[config.mk]
export PLATFORM = asap7
export DESIGN_NAME = map_query_arbiter
export DESIGN_NICKNAME = d
export VERILOG_FILES = /design/src/rtl/map_query_arbiter.sv
export SDC_FILE = /design/constraint.sdc
export NUM_CORES = 1
export LEC_CHECK = 0
export CELL_PAD_IN_SITES_DETAIL_PLACEMENT = 0
export CELL_PAD_IN_SITES_GLOBAL_PLACEMENT = 1
export CORE_ASPECT_RATIO = 1.25
export CORE_UTILIZATION = 35
export CORNER = TC
export CTS_CLUSTER_DIAMETER = 30
export CTS_CLUSTER_SIZE = 30
export DETAILED_ROUTE_END_ITERATION = 12
export DONT_BUFFER_PORTS = 1
export HOLD_SLACK_MARGIN = 12.0
export PLACE_DENSITY = 0.73
export SYNTH_ARGS = -nofsm -noshare
export SYNTH_HDL_FRONTEND = slang
export SYNTH_SLANG_ARGS = --single-unit
[constraint.sdc]
# times in ps, capacitances in fF
create_clock -name clk_13 -period 546 [get_ports clk_13]
set_input_delay 27.3 -clock clk_13 [delete_from_list [all_inputs] [get_ports clk_13]]
set_output_delay 27.3 -clock clk_13 [all_outputs]
set_load 0.5 [all_outputs]
[src/rtl/map_query_arbiter.sv]
`default_nettype none
// ============================================================================
// Module      : map_query_arbiter
// Description : Round-robin arbiter sharing one map-tile lookup port between
//               the player and monster movement FSMs.
// Revision    : 1.0 - initial release
// ============================================================================
module map_query_arbiter #(
    parameter int NUM_REQ  = 4,
    parameter int COORD_W  = 10,
    parameter int TYPE_W   = 3,
    parameter int MAP_LAT  = 1,
    parameter int MAP_ROWS = 15,
    parameter int MAP_COLS = 20
) (
    input  logic                       clk_13,
    input  logic                       rst,
    input  logic [NUM_REQ-1:0]         req,
    input  logic [NUM_REQ*COORD_W-1:0] req_r,
    input  logic [NUM_REQ*COORD_W-1:0] req_c,
    output logic [NUM_REQ-1:0]         gnt,
    output logic [NUM_REQ-1:0]         rsp_valid,
    output logic [TYPE_W-1:0]          rsp_type,
    output logic [COORD_W-1:0]         map_r,
    output logic [COORD_W-1:0]         map_c,
    input  logic [TYPE_W-1:0]          map_type
);

    localparam int IDX_W = (NUM_REQ > 1) ? $clog2(NUM_REQ) : 1;
    localparam int LAT_W = $clog2(MAP_LAT + 1);

    localparam logic [COORD_W-1:0] c_map_rows = COORD_W'(MAP_ROWS);
    localparam logic [COORD_W-1:0] c_map_cols = COORD_W'(MAP_COLS);
    localparam logic [TYPE_W-1:0]  c_wall     = TYPE_W'(2);
    localparam logic [LAT_W-1:0]   c_lat_init = LAT_W'(MAP_LAT);
    localparam logic [NUM_REQ-1:0] c_one      = NUM_REQ'(1);

    typedef enum logic [1:0] {
        S_IDLE = 2'd0,
        S_WAIT = 2'd1,
        S_RESP = 2'd2
    } state_t;

    state_t               r_state,  w_state_nxt;
    logic [NUM_REQ-1:0]   r_gnt,    w_gnt_nxt;
    logic [NUM_REQ-1:0]   r_rsp_valid, w_rsp_valid_nxt;
    logic [TYPE_W-1:0]    r_rsp_type,  w_rsp_type_nxt;
    logic [COORD_W-1:0]   r_map_r,  w_map_r_nxt;
    logic [COORD_W-1:0]   r_map_c,  w_map_c_nxt;
    logic [IDX_W-1:0]     r_rr_ptr, w_rr_ptr_nxt;
    logic [IDX_W-1:0]     r_owner,  w_owner_nxt;
    logic [LAT_W-1:0]     r_lat_cnt, w_lat_cnt_nxt;
    logic                 r_oob,    w_oob_nxt;

    logic                 w_found;
    logic [IDX_W-1:0]     w_winner;
    logic [IDX_W-1:0]     w_idx;
    logic [COORD_W-1:0]   w_sel_r;
    logic [COORD_W-1:0]   w_sel_c;

    // Rotating priority scan: first requester at or above rr_ptr, wrapping.
    always_comb begin
        w_found  = 1'b0;
        w_winner = '0;
        w_idx    = '0;
        for (int k = 0; k < NUM_REQ; k++) begin
            w_idx = IDX_W'((int'(r_rr_ptr) + k) % NUM_REQ);
            if (!w_found && req[w_idx]) begin
                w_found  = 1'b1;
                w_winner = w_idx;
            end
        end
    end

    assign w_sel_r = req_r[w_winner*COORD_W +: COORD_W];
    assign w_sel_c = req_c[w_winner*COORD_W +: COORD_W];

    always_comb begin
        w_state_nxt     = r_state;
        w_gnt_nxt       = '0;
        w_rsp_valid_nxt = '0;
        w_rsp_type_nxt  = r_rsp_type;
        w_map_r_nxt     = r_map_r;
        w_map_c_nxt     = r_map_c;
        w_rr_ptr_nxt    = r_rr_ptr;
        w_owner_nxt     = r_owner;
        w_lat_cnt_nxt   = r_lat_cnt;
        w_oob_nxt       = r_oob;
        case (r_state)
            S_IDLE: begin
                if (w_found) begin
                    w_map_r_nxt   = w_sel_r;
                    w_map_c_nxt   = w_sel_c;
                    w_gnt_nxt     = c_one << w_winner;
                    w_owner_nxt   = w_winner;
                    w_rr_ptr_nxt  = (w_winner == IDX_W'(NUM_REQ - 1)) ? '0 : w_winner + 1'b1;
                    w_lat_cnt_nxt = c_lat_init;
                    w_oob_nxt     = (w_sel_r >= c_map_rows) || (w_sel_c >= c_map_cols);
                    w_state_nxt   = S_WAIT;
                end
            end
            S_WAIT: begin
                if (r_lat_cnt == LAT_W'(1)) begin
                    w_rsp_type_nxt  = r_oob ? c_wall : map_type;
                    w_rsp_valid_nxt = c_one << r_owner;
                    w_state_nxt     = S_RESP;
                end else begin
                    w_lat_cnt_nxt = r_lat_cnt - 1'b1;
                end
            end
            S_RESP: begin
                w_state_nxt = S_IDLE;
            end
            default: begin
                w_state_nxt = S_IDLE;
            end
        endcase
    end

    always_ff @(posedge clk_13) begin
        if (rst) begin
            r_state     <= S_IDLE;
            r_gnt       <= '0;
            r_rsp_valid <= '0;
            r_rsp_type  <= '0;
            r_map_r     <= '0;
            r_map_c     <= '0;
            r_rr_ptr    <= '0;
            r_owner     <= '0;
            r_lat_cnt   <= '0;
            r_oob       <= 1'b0;
        end else begin
            r_state     <= w_state_nxt;
            r_gnt       <= w_gnt_nxt;
            r_rsp_valid <= w_rsp_valid_nxt;
            r_rsp_type  <= w_rsp_type_nxt;
            r_map_r     <= w_map_r_nxt;
            r_map_c     <= w_map_c_nxt;
            r_rr_ptr    <= w_rr_ptr_nxt;
            r_owner     <= w_owner_nxt;
            r_lat_cnt   <= w_lat_cnt_nxt;
            r_oob       <= w_oob_nxt;
        end
    end

    assign gnt       = r_gnt;
    assign rsp_valid = r_rsp_valid;
    assign rsp_type  = r_rsp_type;
    assign map_r     = r_map_r;
    assign map_c     = r_map_c;

endmodule
`default_nettype wire

==> results.json, run 1 <==
{
  "status": "complete, no violations",
  "ios": 120,
  "seq_area_frac_synth_pct": 29.8,
  "tns_ps": 0,
  "dp_slack_ps": 128,
  "avgSynthCellArea_um2": 0.113,
  "cts_resized": 0,
  "syn-cell-area_um2": 38.2,
  "grt_pass1_vias": 2811,
  "post_drt_wl_per_cell_um": 2.18,
  "asyncSetResetFlopFracSynth_pct": 0,
  "r2r_cells": 8,
  "drt-vias-per-instance": 6.70,
  "grt_pass1_wl_um": 1370,
  "cts_buffer_depth": 2,
  "max_clock_freq_mhz": 2360,
  "rsz0062_at_grt": "false",
  "syn-num-nets": 428,
  "fin_crit_sh_pct": 77.6,
  "synth_cells": 339,
  "r2r_start": "r_rr_ptr[1]",
  "path_class": "reg -> reg",
  "synth_flop_cell": "DFFHQNx1",
  "drv_cap": 0,
  "grt_use_total_pct": 7.21,
  "critPathCapture": "r_oob",
  "fp.dieH_um": 13.7,
  "hold_violations": 0,
  "ant_nets": 0,
  "fillers": 571,
  "hp-class": "in -> reg",
  "detail_route.first_pass.iterations": 3,
  "ys_ff_latch": 39,
  "place.gp.congestion": 0.540,
  "cts.sinks": 39,
  "p_per_area_mw_per_mm2": 6530,
  "grt_max_degree": 36,
  "diodes": 0,
  "crit_arrival_ps": 477,
  "drt_iter0_drc": 74,
  "die-area_um2": 155,
  "ys_warn_count": 1,
  "via_count": 2853,
  "synth-compound-area-share_pct": 25.9,
  "coreArea_um2": 105,
  "clk_latency_ps": 57,
  "synthDistinctLibCells": 30,
  "end_kind": "flip-flop",
  "start_util_pct": 36.2,
  "p_leak_uw": 0.0314,
  "yosys.area_share.xor_xnor_pct": 0.420,
  "grt_overflow": 0,
  "htreeDepth": 2,
  "reg2reg_slack_ps": 122,
  "min-delay-start": "req_r[29]",
  "root_buffer": "BUFx4",
  "setup_viol": 0,
  "synth_adder_area_share_pct": 0,
  "cp-start-kind": "flip-flop",
  "startpoint": "r_rr_ptr[1]",
  "synth_comb_area_leader": "simple AND/OR/NAND/NOR gates",
  "totalWireLength_um": 927,
  "drc": 0,
  "drive_gt1_share_pct": 36.5,
  "clk_pin_slew_ps": 26,
  "r2r_end": "r_oob",
  "path_max_fanout": 24,
  "yosys.area_share.simple_pct": 32.1,
  "syn2layout_area_growth_pct": 7.53,
  "port_buffers": 0,
  "min_period_ps": 424,
  "drv_slew": 0,
  "peakVddDrop_mv": 1.55,
  "rows": 42,
  "register_area_um2": 11.4,
  "total_power_uw": 268,
  "final_nets": 430,
  "multi_input_area_um2": 22.3,
  "die_w_um": 11.3,
  "dp_hpwl_um": 716,
  "timing.final.ws_setup_ps": 122,
  "cts_buffers": 5,
  "cp.required_ps": 600,
  "tightest_slew_ps": 174,
  "cts_tree": "done",
  "relSlewSlack_pct": 45.5,
  "clock_skew_ps": 3.53
}
kinds of logic after synthesis:
kind of cell / after synthesis
compound gates: 80
xor+xnor: 1
buf+inv: 84
flops: 39
simple gates: 135
placed cells by master, fill, tap and decap left out, types with 4 or more instances in the layout:
master and n:
AND2x2 52, AND3x1 27, AO21x1 22, AO221x1 5, AO31x2 5, BUFx2 15, BUFx4 5, DFFHQNx1 39
INVx1 61, NAND2x1 10, NAND3x1 4, OA211x2 22, OA21x2 11, OR3x1 28, OR4x1 9
routing by layer:
| layer | vias up | routed length, um | global-route usage, % |
|---|---|---|---|
| M4 | 93 | 113 | 3.61 |
| M6 | 0 | 0 | 0 |
| M5 | 0 | 120 | 5.43 |
| M2 | 1425 | 309 | 13.9 |
| M1 | 1147 | - | - |
| M7 | - | 0 | 0 |
| M3 | 188 | 383 | 12.9 |
Yosys cell counts (3+ instances only):
library cell / instances / area share [%]
AND2x2: 52 / 12
AND3x1: 27 / 6.2
AO21x1: 22 / 5.0
AO221x1: 5 / 1.9
AO22x1: 3 / 1.0
AO31x2: 5 / 3.1
BUFx2: 19 / 3.6
DFFHQNx1: 39 / 30
INVx1: 61 / 7.0
NAND2x1: 10 / 2.3
NAND3x1: 4 / 1.7
OA211x2: 22 / 6.7
OA21x2: 11 / 2.9
OR2x2: 3 / 0.69
OR3x1: 28 / 6.4
OR4x1: 9 / 2.4
area by class of cell:
cell class / count / area share, %
Timing Repair Buffer: 18 / 3.30
Multi-Input combinational cell: 216 / 54.4
Clock inverter: 2 / 0.426
Inverter: 61 / 6.50
Tap cell: 84 / 5.97
Clock buffer: 6 / 1.74
Sequential cell: 39 / 27.7
power breakdown:
group	switching, uW	leakage [uW]	internal [uW]
registers	6.45	0.00879	99.0
logic	51.0	0.0215	54.6
clock network	30.9	0.00111	26.2
timing repair:
| action | 4_1_cts | 5_1_grt |
|---|---|---|
| setup buffers | 0 | 0 |
| hold buffers | 14 | 1 |
| hold endpoints to repair | 10 | 1 |
per-stage QoR:
step	std cells	hold WS, ps	instance area (um^2)	util, %
6_report	426	15.3	41.0	39.0
5_1_grt	426	13.9	41.0	39.0
4_1_cts	425	12.6	41.0	38.9
3_5_place_dp	403	23.1	39.1	37.1
3_3_place_gp	403	22.9	39.1	37.1
2_1_floorplan	339	22.0	38.2	-
worst max-delay path, stage by stage (launching register included):
cell and delay, ps:
DFFHQNx1 87, INVx1 29, AO21x1 31, AO221x1 88, BUFx3 53, AND3x1 23
OR4x1 38, OR4x1 41, OA31x2 25
flip-flops by register name, summed over array words and instances (netlist names):
name	cells
r_lat_cnt	1
r_rr_ptr	2
map_r	10
rsp_valid	4
rsp_type	3
r_oob	1
r_owner	2
map_c	10
gnt	4
r_state	2
worst min-delay path by stage:
stage	end	slack [ps]	depth (start not counted)
after CTS	map_r[3]	13	4
after global routing	map_r[9]	14	4
after floorplan	r_lat_cnt	22	1
after global placement	r_lat_cnt	23	1
final	map_r[9]	15	4
after detailed placement	r_lat_cnt	23	1
No activity file was read; power rests on OpenSTA's default activity.
==> run 2: changes to the inputs <==
PLACE_DENSITY = 0.75   (was 0.73)
clock period = 375 ps   (was 546 ps; I/O delays follow)
==> results.json, run 2 (synthesis results as in run 1) <==
{
  "path_max_fanout": 21,
  "p_leak_uw": 0.0340,
  "drt_iter0_drc": 78,
  "startpoint": "r_rr_ptr[1]",
  "path_class": "reg -> reg",
  "p_switching_uw": 128,
  "syn2layout_area_growth_pct": 12.3,
  "path_cells": "BUFx3 > OR4x1 > AND3x2 > BUFx6f > AND3x1 > OR4x1 > OR4x1 > OA31x2",
  "power.internal_uw": 270,
  "postCtsSetupBuffers": 0,
  "die_w_um": 11.3,
  "die-area_um2": 155,
  "drv_slew": 0,
  "relSlewSlack_pct": 75.3,
  "setup_viol": 0,
  "rows": 42,
  "path_depth": 8,
  "path_buf_inv": 2,
  "dp_slack_ps": 21.3,
  "via_count": 3016,
  "hold_depth": 3,
  "start_util_pct": 36.2,
  "timing.final.ws_setup_ps": 16.5,
  "peakVddDrop_mv": 2.72,
  "pwr-share-clk_pct": 19.9,
  "p_seq_share_pct": 38.4,
  "cp-start-kind": "flip-flop",
  "clk_pin_slew_ps": 24,
  "sw_frac_of_total_pct": 32.1,
  "detail_route.first_pass.iterations": 4,
  "postCtsHoldBufs": 26,
  "slowest_delay_ps": 70,
  "path_delay_family": "simple AND/OR/NAND/NOR gates",
  "p_comb_share_pct": 41.7,
  "status": "complete, no violations",
  "place.gp.congestion": 0.549,
  "min-delay-start": "req[1]",
  "post_drt_wl_per_cell_um": 2.09,
  "whs_ps": 13.0,
  "grt_overflow": 0,
  "tns_ps": 0,
  "fillers": 563,
  "cts_buffer_depth": 2,
  "tightest_slew_ps": 79.2,
  "fp.dieH_um": 13.7,
  "mostFrequentLayoutCell": "INVx1",
  "r2r_cells": 8,
  "drc": 0,
  "htreeDepth": 2,
  "diodes": 0,
  "reg2reg_slack_ps": 16,
  "hp-class": "in -> reg",
  "cts_resized": 0,
  "clk_latency_ps": 56,
  "fin_crit_sh_pct": 95.6,
  "cts.sinks": 39,
  "dp_hpwl_um": 739,
  "max_clock_freq_mhz": 2790,
  "grt_max_degree": 34,
  "drt-vias-per-instance": 6.76,
  "clock_skew_ps": 3.40,
  "drv_cap": 0,
  "r2r_start": "r_rr_ptr[1]",
  "port_buffers": 0,
  "grt_pass1_wl_um": 1380,
  "hold_violations": 0,
  "critPathMostFrequentCell": "OR4x1",
  "cp.required_ps": 428,
  "cp_slowest_cell": "DFFHQNx1",
  "end_kind": "flip-flop",
  "ant_nets": 0,
  "totalWireLength_um": 934,
  "coreArea_um2": 105,
  "root_buffer": "BUFx4",
  "final_cell_mix": "INVx1, AND2x2, DFFHQNx1",
  "cts_tree": "done",
  "drive_gt1_share_pct": 40.1,
  "p_per_area_mw_per_mm2": 9290,
  "rsz0062_at_grt": "false",
  "cts_buffers": 5,
  "ios": 120,
  "min_period_ps": 359,
  "final_nets": 451,
  "grt_use_total_pct": 7.24,
  "grt_pass1_vias": 2938,
  "crit_arrival_ps": 412
}
## run 2: worst paths after layout
check | end
hold reg to reg | rsp_valid[0]
setup / recovery | r_oob
hold / removal | r_state[0]
setup reg to reg | r_oob
## run 2: power by group through the flow
stage | combinational [uW] | clock [uW] | sequential, uW
after floorplan | 144 | 0 | 157
after global placement | 158 | 0 | 158
after detailed placement | 158 | 0 | 158
after CTS | 167 | 81.1 | 153
after global routing | 176 | 84.5 | 154
final | 166 | 79.5 | 153
## run 2: layer usage
metal | vias to the layer above | global-route usage (%) | wire [um] | share of wire, %
M5 | 8 | 4.88 | 115 | 12
M1 | 1188 | - | - | -
M2 | 1507 | 13.5 | 304 | 33
M3 | 208 | 13.6 | 395 | 42
M7 | - | 0 | 0 | 0
M6 | 4 | 0 | 0 | 0
M4 | 101 | 3.98 | 119 | 13
## run 2: tightest hold or removal path, delay by kind of cell
family	cells	cell delay (ps)
and+or+nand+nor	1	20
AOI/OAI and AO/OA	2	28
## run 2: area by class of cell
cell class                      count  area [um^2]  share of cell area, %
Clock buffer                        6        0.714                   1.67
Timing Repair Buffer               39         3.27                   7.62
Inverter                           61         2.67                   6.22
Multi-Input combinational cell    216         22.3                   52.0
Sequential cell                    39         11.4                   26.5
Tap cell                           84         2.45                   5.71
Clock inverter                      1        0.102                  0.238
## run 2: per-stage QoR
stage	cell area (um^2)	total power, uW	util (%)	instances
3_3_place_gp	40.2	316	38.1	413
6_report	42.9	398	40.7	446
4_1_cts	42.9	401	40.7	446
3_5_place_dp	40.2	316	38.1	413
5_1_grt	42.9	414	40.7	446
2_1_floorplan	38.2	301	-	339
==> run 3: changes to the inputs <==
BUFFER_PORTS_ARGS = -buffer_cell BUFx2_ASAP7_75t_R   (was default)
CORE_UTILIZATION = 33   (was 35)
DONT_BUFFER_PORTS = default   (was 1)
PLACE_DENSITY = 0.74   (was 0.75)
==> results.json, run 3 (synthesis results as in run 1) <==
{
  "status": "complete, no violations",
  "dp_slack_ps": 7.59,
  "cp_slowest_cell": "DFFHQNx1",
  "totalWireLength_um": 990,
  "critPathCapture": "r_oob",
  "cp-start-kind": "flip-flop",
  "grt_pass1_vias": 3370,
  "mostFrequentLayoutCell": "BUFx2",
  "p_comb_share_pct": 45.0,
  "drt-vias-per-instance": 6.11,
  "coreArea_um2": 114,
  "grt_max_degree": 30,
  "startpoint": "r_rr_ptr[1]",
  "die_w_um": 11.6,
  "r2r_cells": 9,
  "tightest_slew_ps": 82.8,
  "cp.required_ps": 421,
  "syn2layout_area_growth_pct": 32.5,
  "path_depth": 9,
  "fin_crit_sh_pct": 96.0,
  "crit_arrival_ps": 406,
  "r2r_end": "r_oob",
  "drv_cap": 0,
  "grt_use_total_pct": 7.23,
  "rows": 44,
  "post_drt_wl_per_cell_um": 1.78,
  "grt_overflow": 0,
  "place.gp.congestion": 0.555,
  "final_nets": 556,
  "final_cell_mix": "BUFx2, INVx1, AND2x2",
  "clk_latency_ps": 58,
  "ios": 120,
  "critPathMostFrequentCell": "OA21x2",
  "path_delay_family": "compound AO/OA/AOI/OAI gates",
  "path_cells": "INVx1 > AO211x2 > AO22x2 > BUFx3 > AND2x2 > AO21x1 > OA21x2 > OA21x2 > OA31x2",
  "diodes": 0,
  "clk_pin_slew_ps": 25,
  "drv_slew": 0,
  "relSlewSlack_pct": 74.1,
  "postCtsSetupBuffers": 0,
  "max_clock_freq_mhz": 2780,
  "start_util_pct": 33.6,
  "rsz0062_at_grt": "false",
  "path_class": "reg -> reg",
  "p_per_area_mw_per_mm2": 8300,
  "r2r_start": "r_rr_ptr[1]",
  "via_count": 3397,
  "drc": 0,
  "die-area_um2": 163,
  "hold_violations": 0,
  "cts_tree": "done",
  "dpl.cell_count": 537,
  "drive_gt1_share_pct": 53.8,
  "power.internal_uw": 281,
  "dp_hpwl_um": 801,
  "cts_buffers": 5,
  "sw_frac_of_total_pct": 32.9,
  "timing.final.ws_setup_ps": 14.9,
  "path_buf_inv": 2,
  "peakVddDrop_mv": 2.37,
  "pwr-share-clk_pct": 18.6,
  "htreeDepth": 2,
  "cts_buffer_depth": 2,
  "drt_iter0_drc": 101,
  "fp.dieH_um": 14.0,
  "grt_pass1_wl_um": 1490,
  "path_max_fanout": 24,
  "port_buffers": 119,
  "p_seq_share_pct": 36.4,
  "root_buffer": "BUFx4",
  "p_leak_uw": 0.0417,
  "detail_route.first_pass.iterations": 3,
  "setup_viol": 0,
  "tns_ps": 0,
  "end_kind": "flip-flop",
  "ant_nets": 0,
  "hp-class": "in -> reg",
  "clock_skew_ps": 2.96,
  "min_period_ps": 360,
  "slowest_delay_ps": 71,
  "reg2reg_slack_ps": 15,
  "cts.sinks": 39,
  "p_switching_uw": 138,
  "layoutNonFillerInstCount": 556
}
[run 3: cell types whose count changed in the layout (fill, tap and decap cells not counted), sizes merged]
cell	change
BUF	+105
INV	+1
[run 3: per-layer routing]
layer / vias up / routed length [um] / track usage (%)
M3: 190 / 463 / 14.2
M4: 86 / 75 / 2.33
M2: 1722 / 364 / 14.6
M6: 0 / 0 / 0
M5: 0 / 86 / 4.21
M1: 1399 / - / -
M7: - / 0 / 0
[run 3: area by class of cell]
| class | instances | area, um^2 |
|---|---|---|
| fill | 654 | 63.0 |
| inverter | 61 | 2.67 |
| clock buffer | 6 | 0.627 |
| multi-input combinational | 216 | 22.3 |
| tap | 88 | 2.57 |
| clock inverter | 2 | 0.190 |
| timing repair buffer | 144 | 10.8 |
| sequential | 39 | 11.4 |
[run 3: through the flow]
step | instance area [um^2] | hold WS (ps) | util, % | total power [uW]
2_1_floorplan | 38.2 | 13.5 | - | 301
3_3_place_gp | 48.9 | 41.2 | 43.1 | 344
3_5_place_dp | 48.9 | 41.7 | 43.1 | 345
4_1_cts | 50.5 | 20.4 | 44.5 | 422
5_1_grt | 50.6 | 20.8 | 44.5 | 435
6_report | 50.6 | 21.0 | 44.5 | 420
[run 3: what timing repair did]
| action | 4_1_cts | 5_1_grt |
|---|---|---|
| endpoints found under the hold margin | 9 | 0 |
| setup endpoints to repair | 0 | 1 |
| hold buffers | 11 | 0 |
| gates resized for setup | 0 | 1 |
[run 3: tightest hold or removal path: cells and delay by family]
family	cells	cell delay (ps)
compound gates	3	54
buf+inv	2	22
[run 3: worst min-delay path by stage]
stage,start,to,slack (ps),cells after the start
after CTS,req_r[39],map_r[9],20,5
final,req_r[39],map_r[9],21,5
after global placement,rst,r_lat_cnt,41,2
after global routing,req_c[10],map_c[0],21,4
after floorplan,rst,r_lat_cnt,13,1
after detailed placement,rst,r_lat_cnt,42,2
[run 3: power by group through the flow]
| stage | Combinational (uW) | Sequential, uW | Clock, uW |
|---|---|---|---|
| 6_report | 189 | 153 | 78.0 |
| 5_1_grt | 198 | 154 | 83.2 |
| 4_1_cts | 189 | 153 | 79.2 |
| 3_5_place_dp | 187 | 158 | 0 |
| 3_3_place_gp | 186 | 158 | 0 |
| 2_1_floorplan | 144 | 157 | 0 |
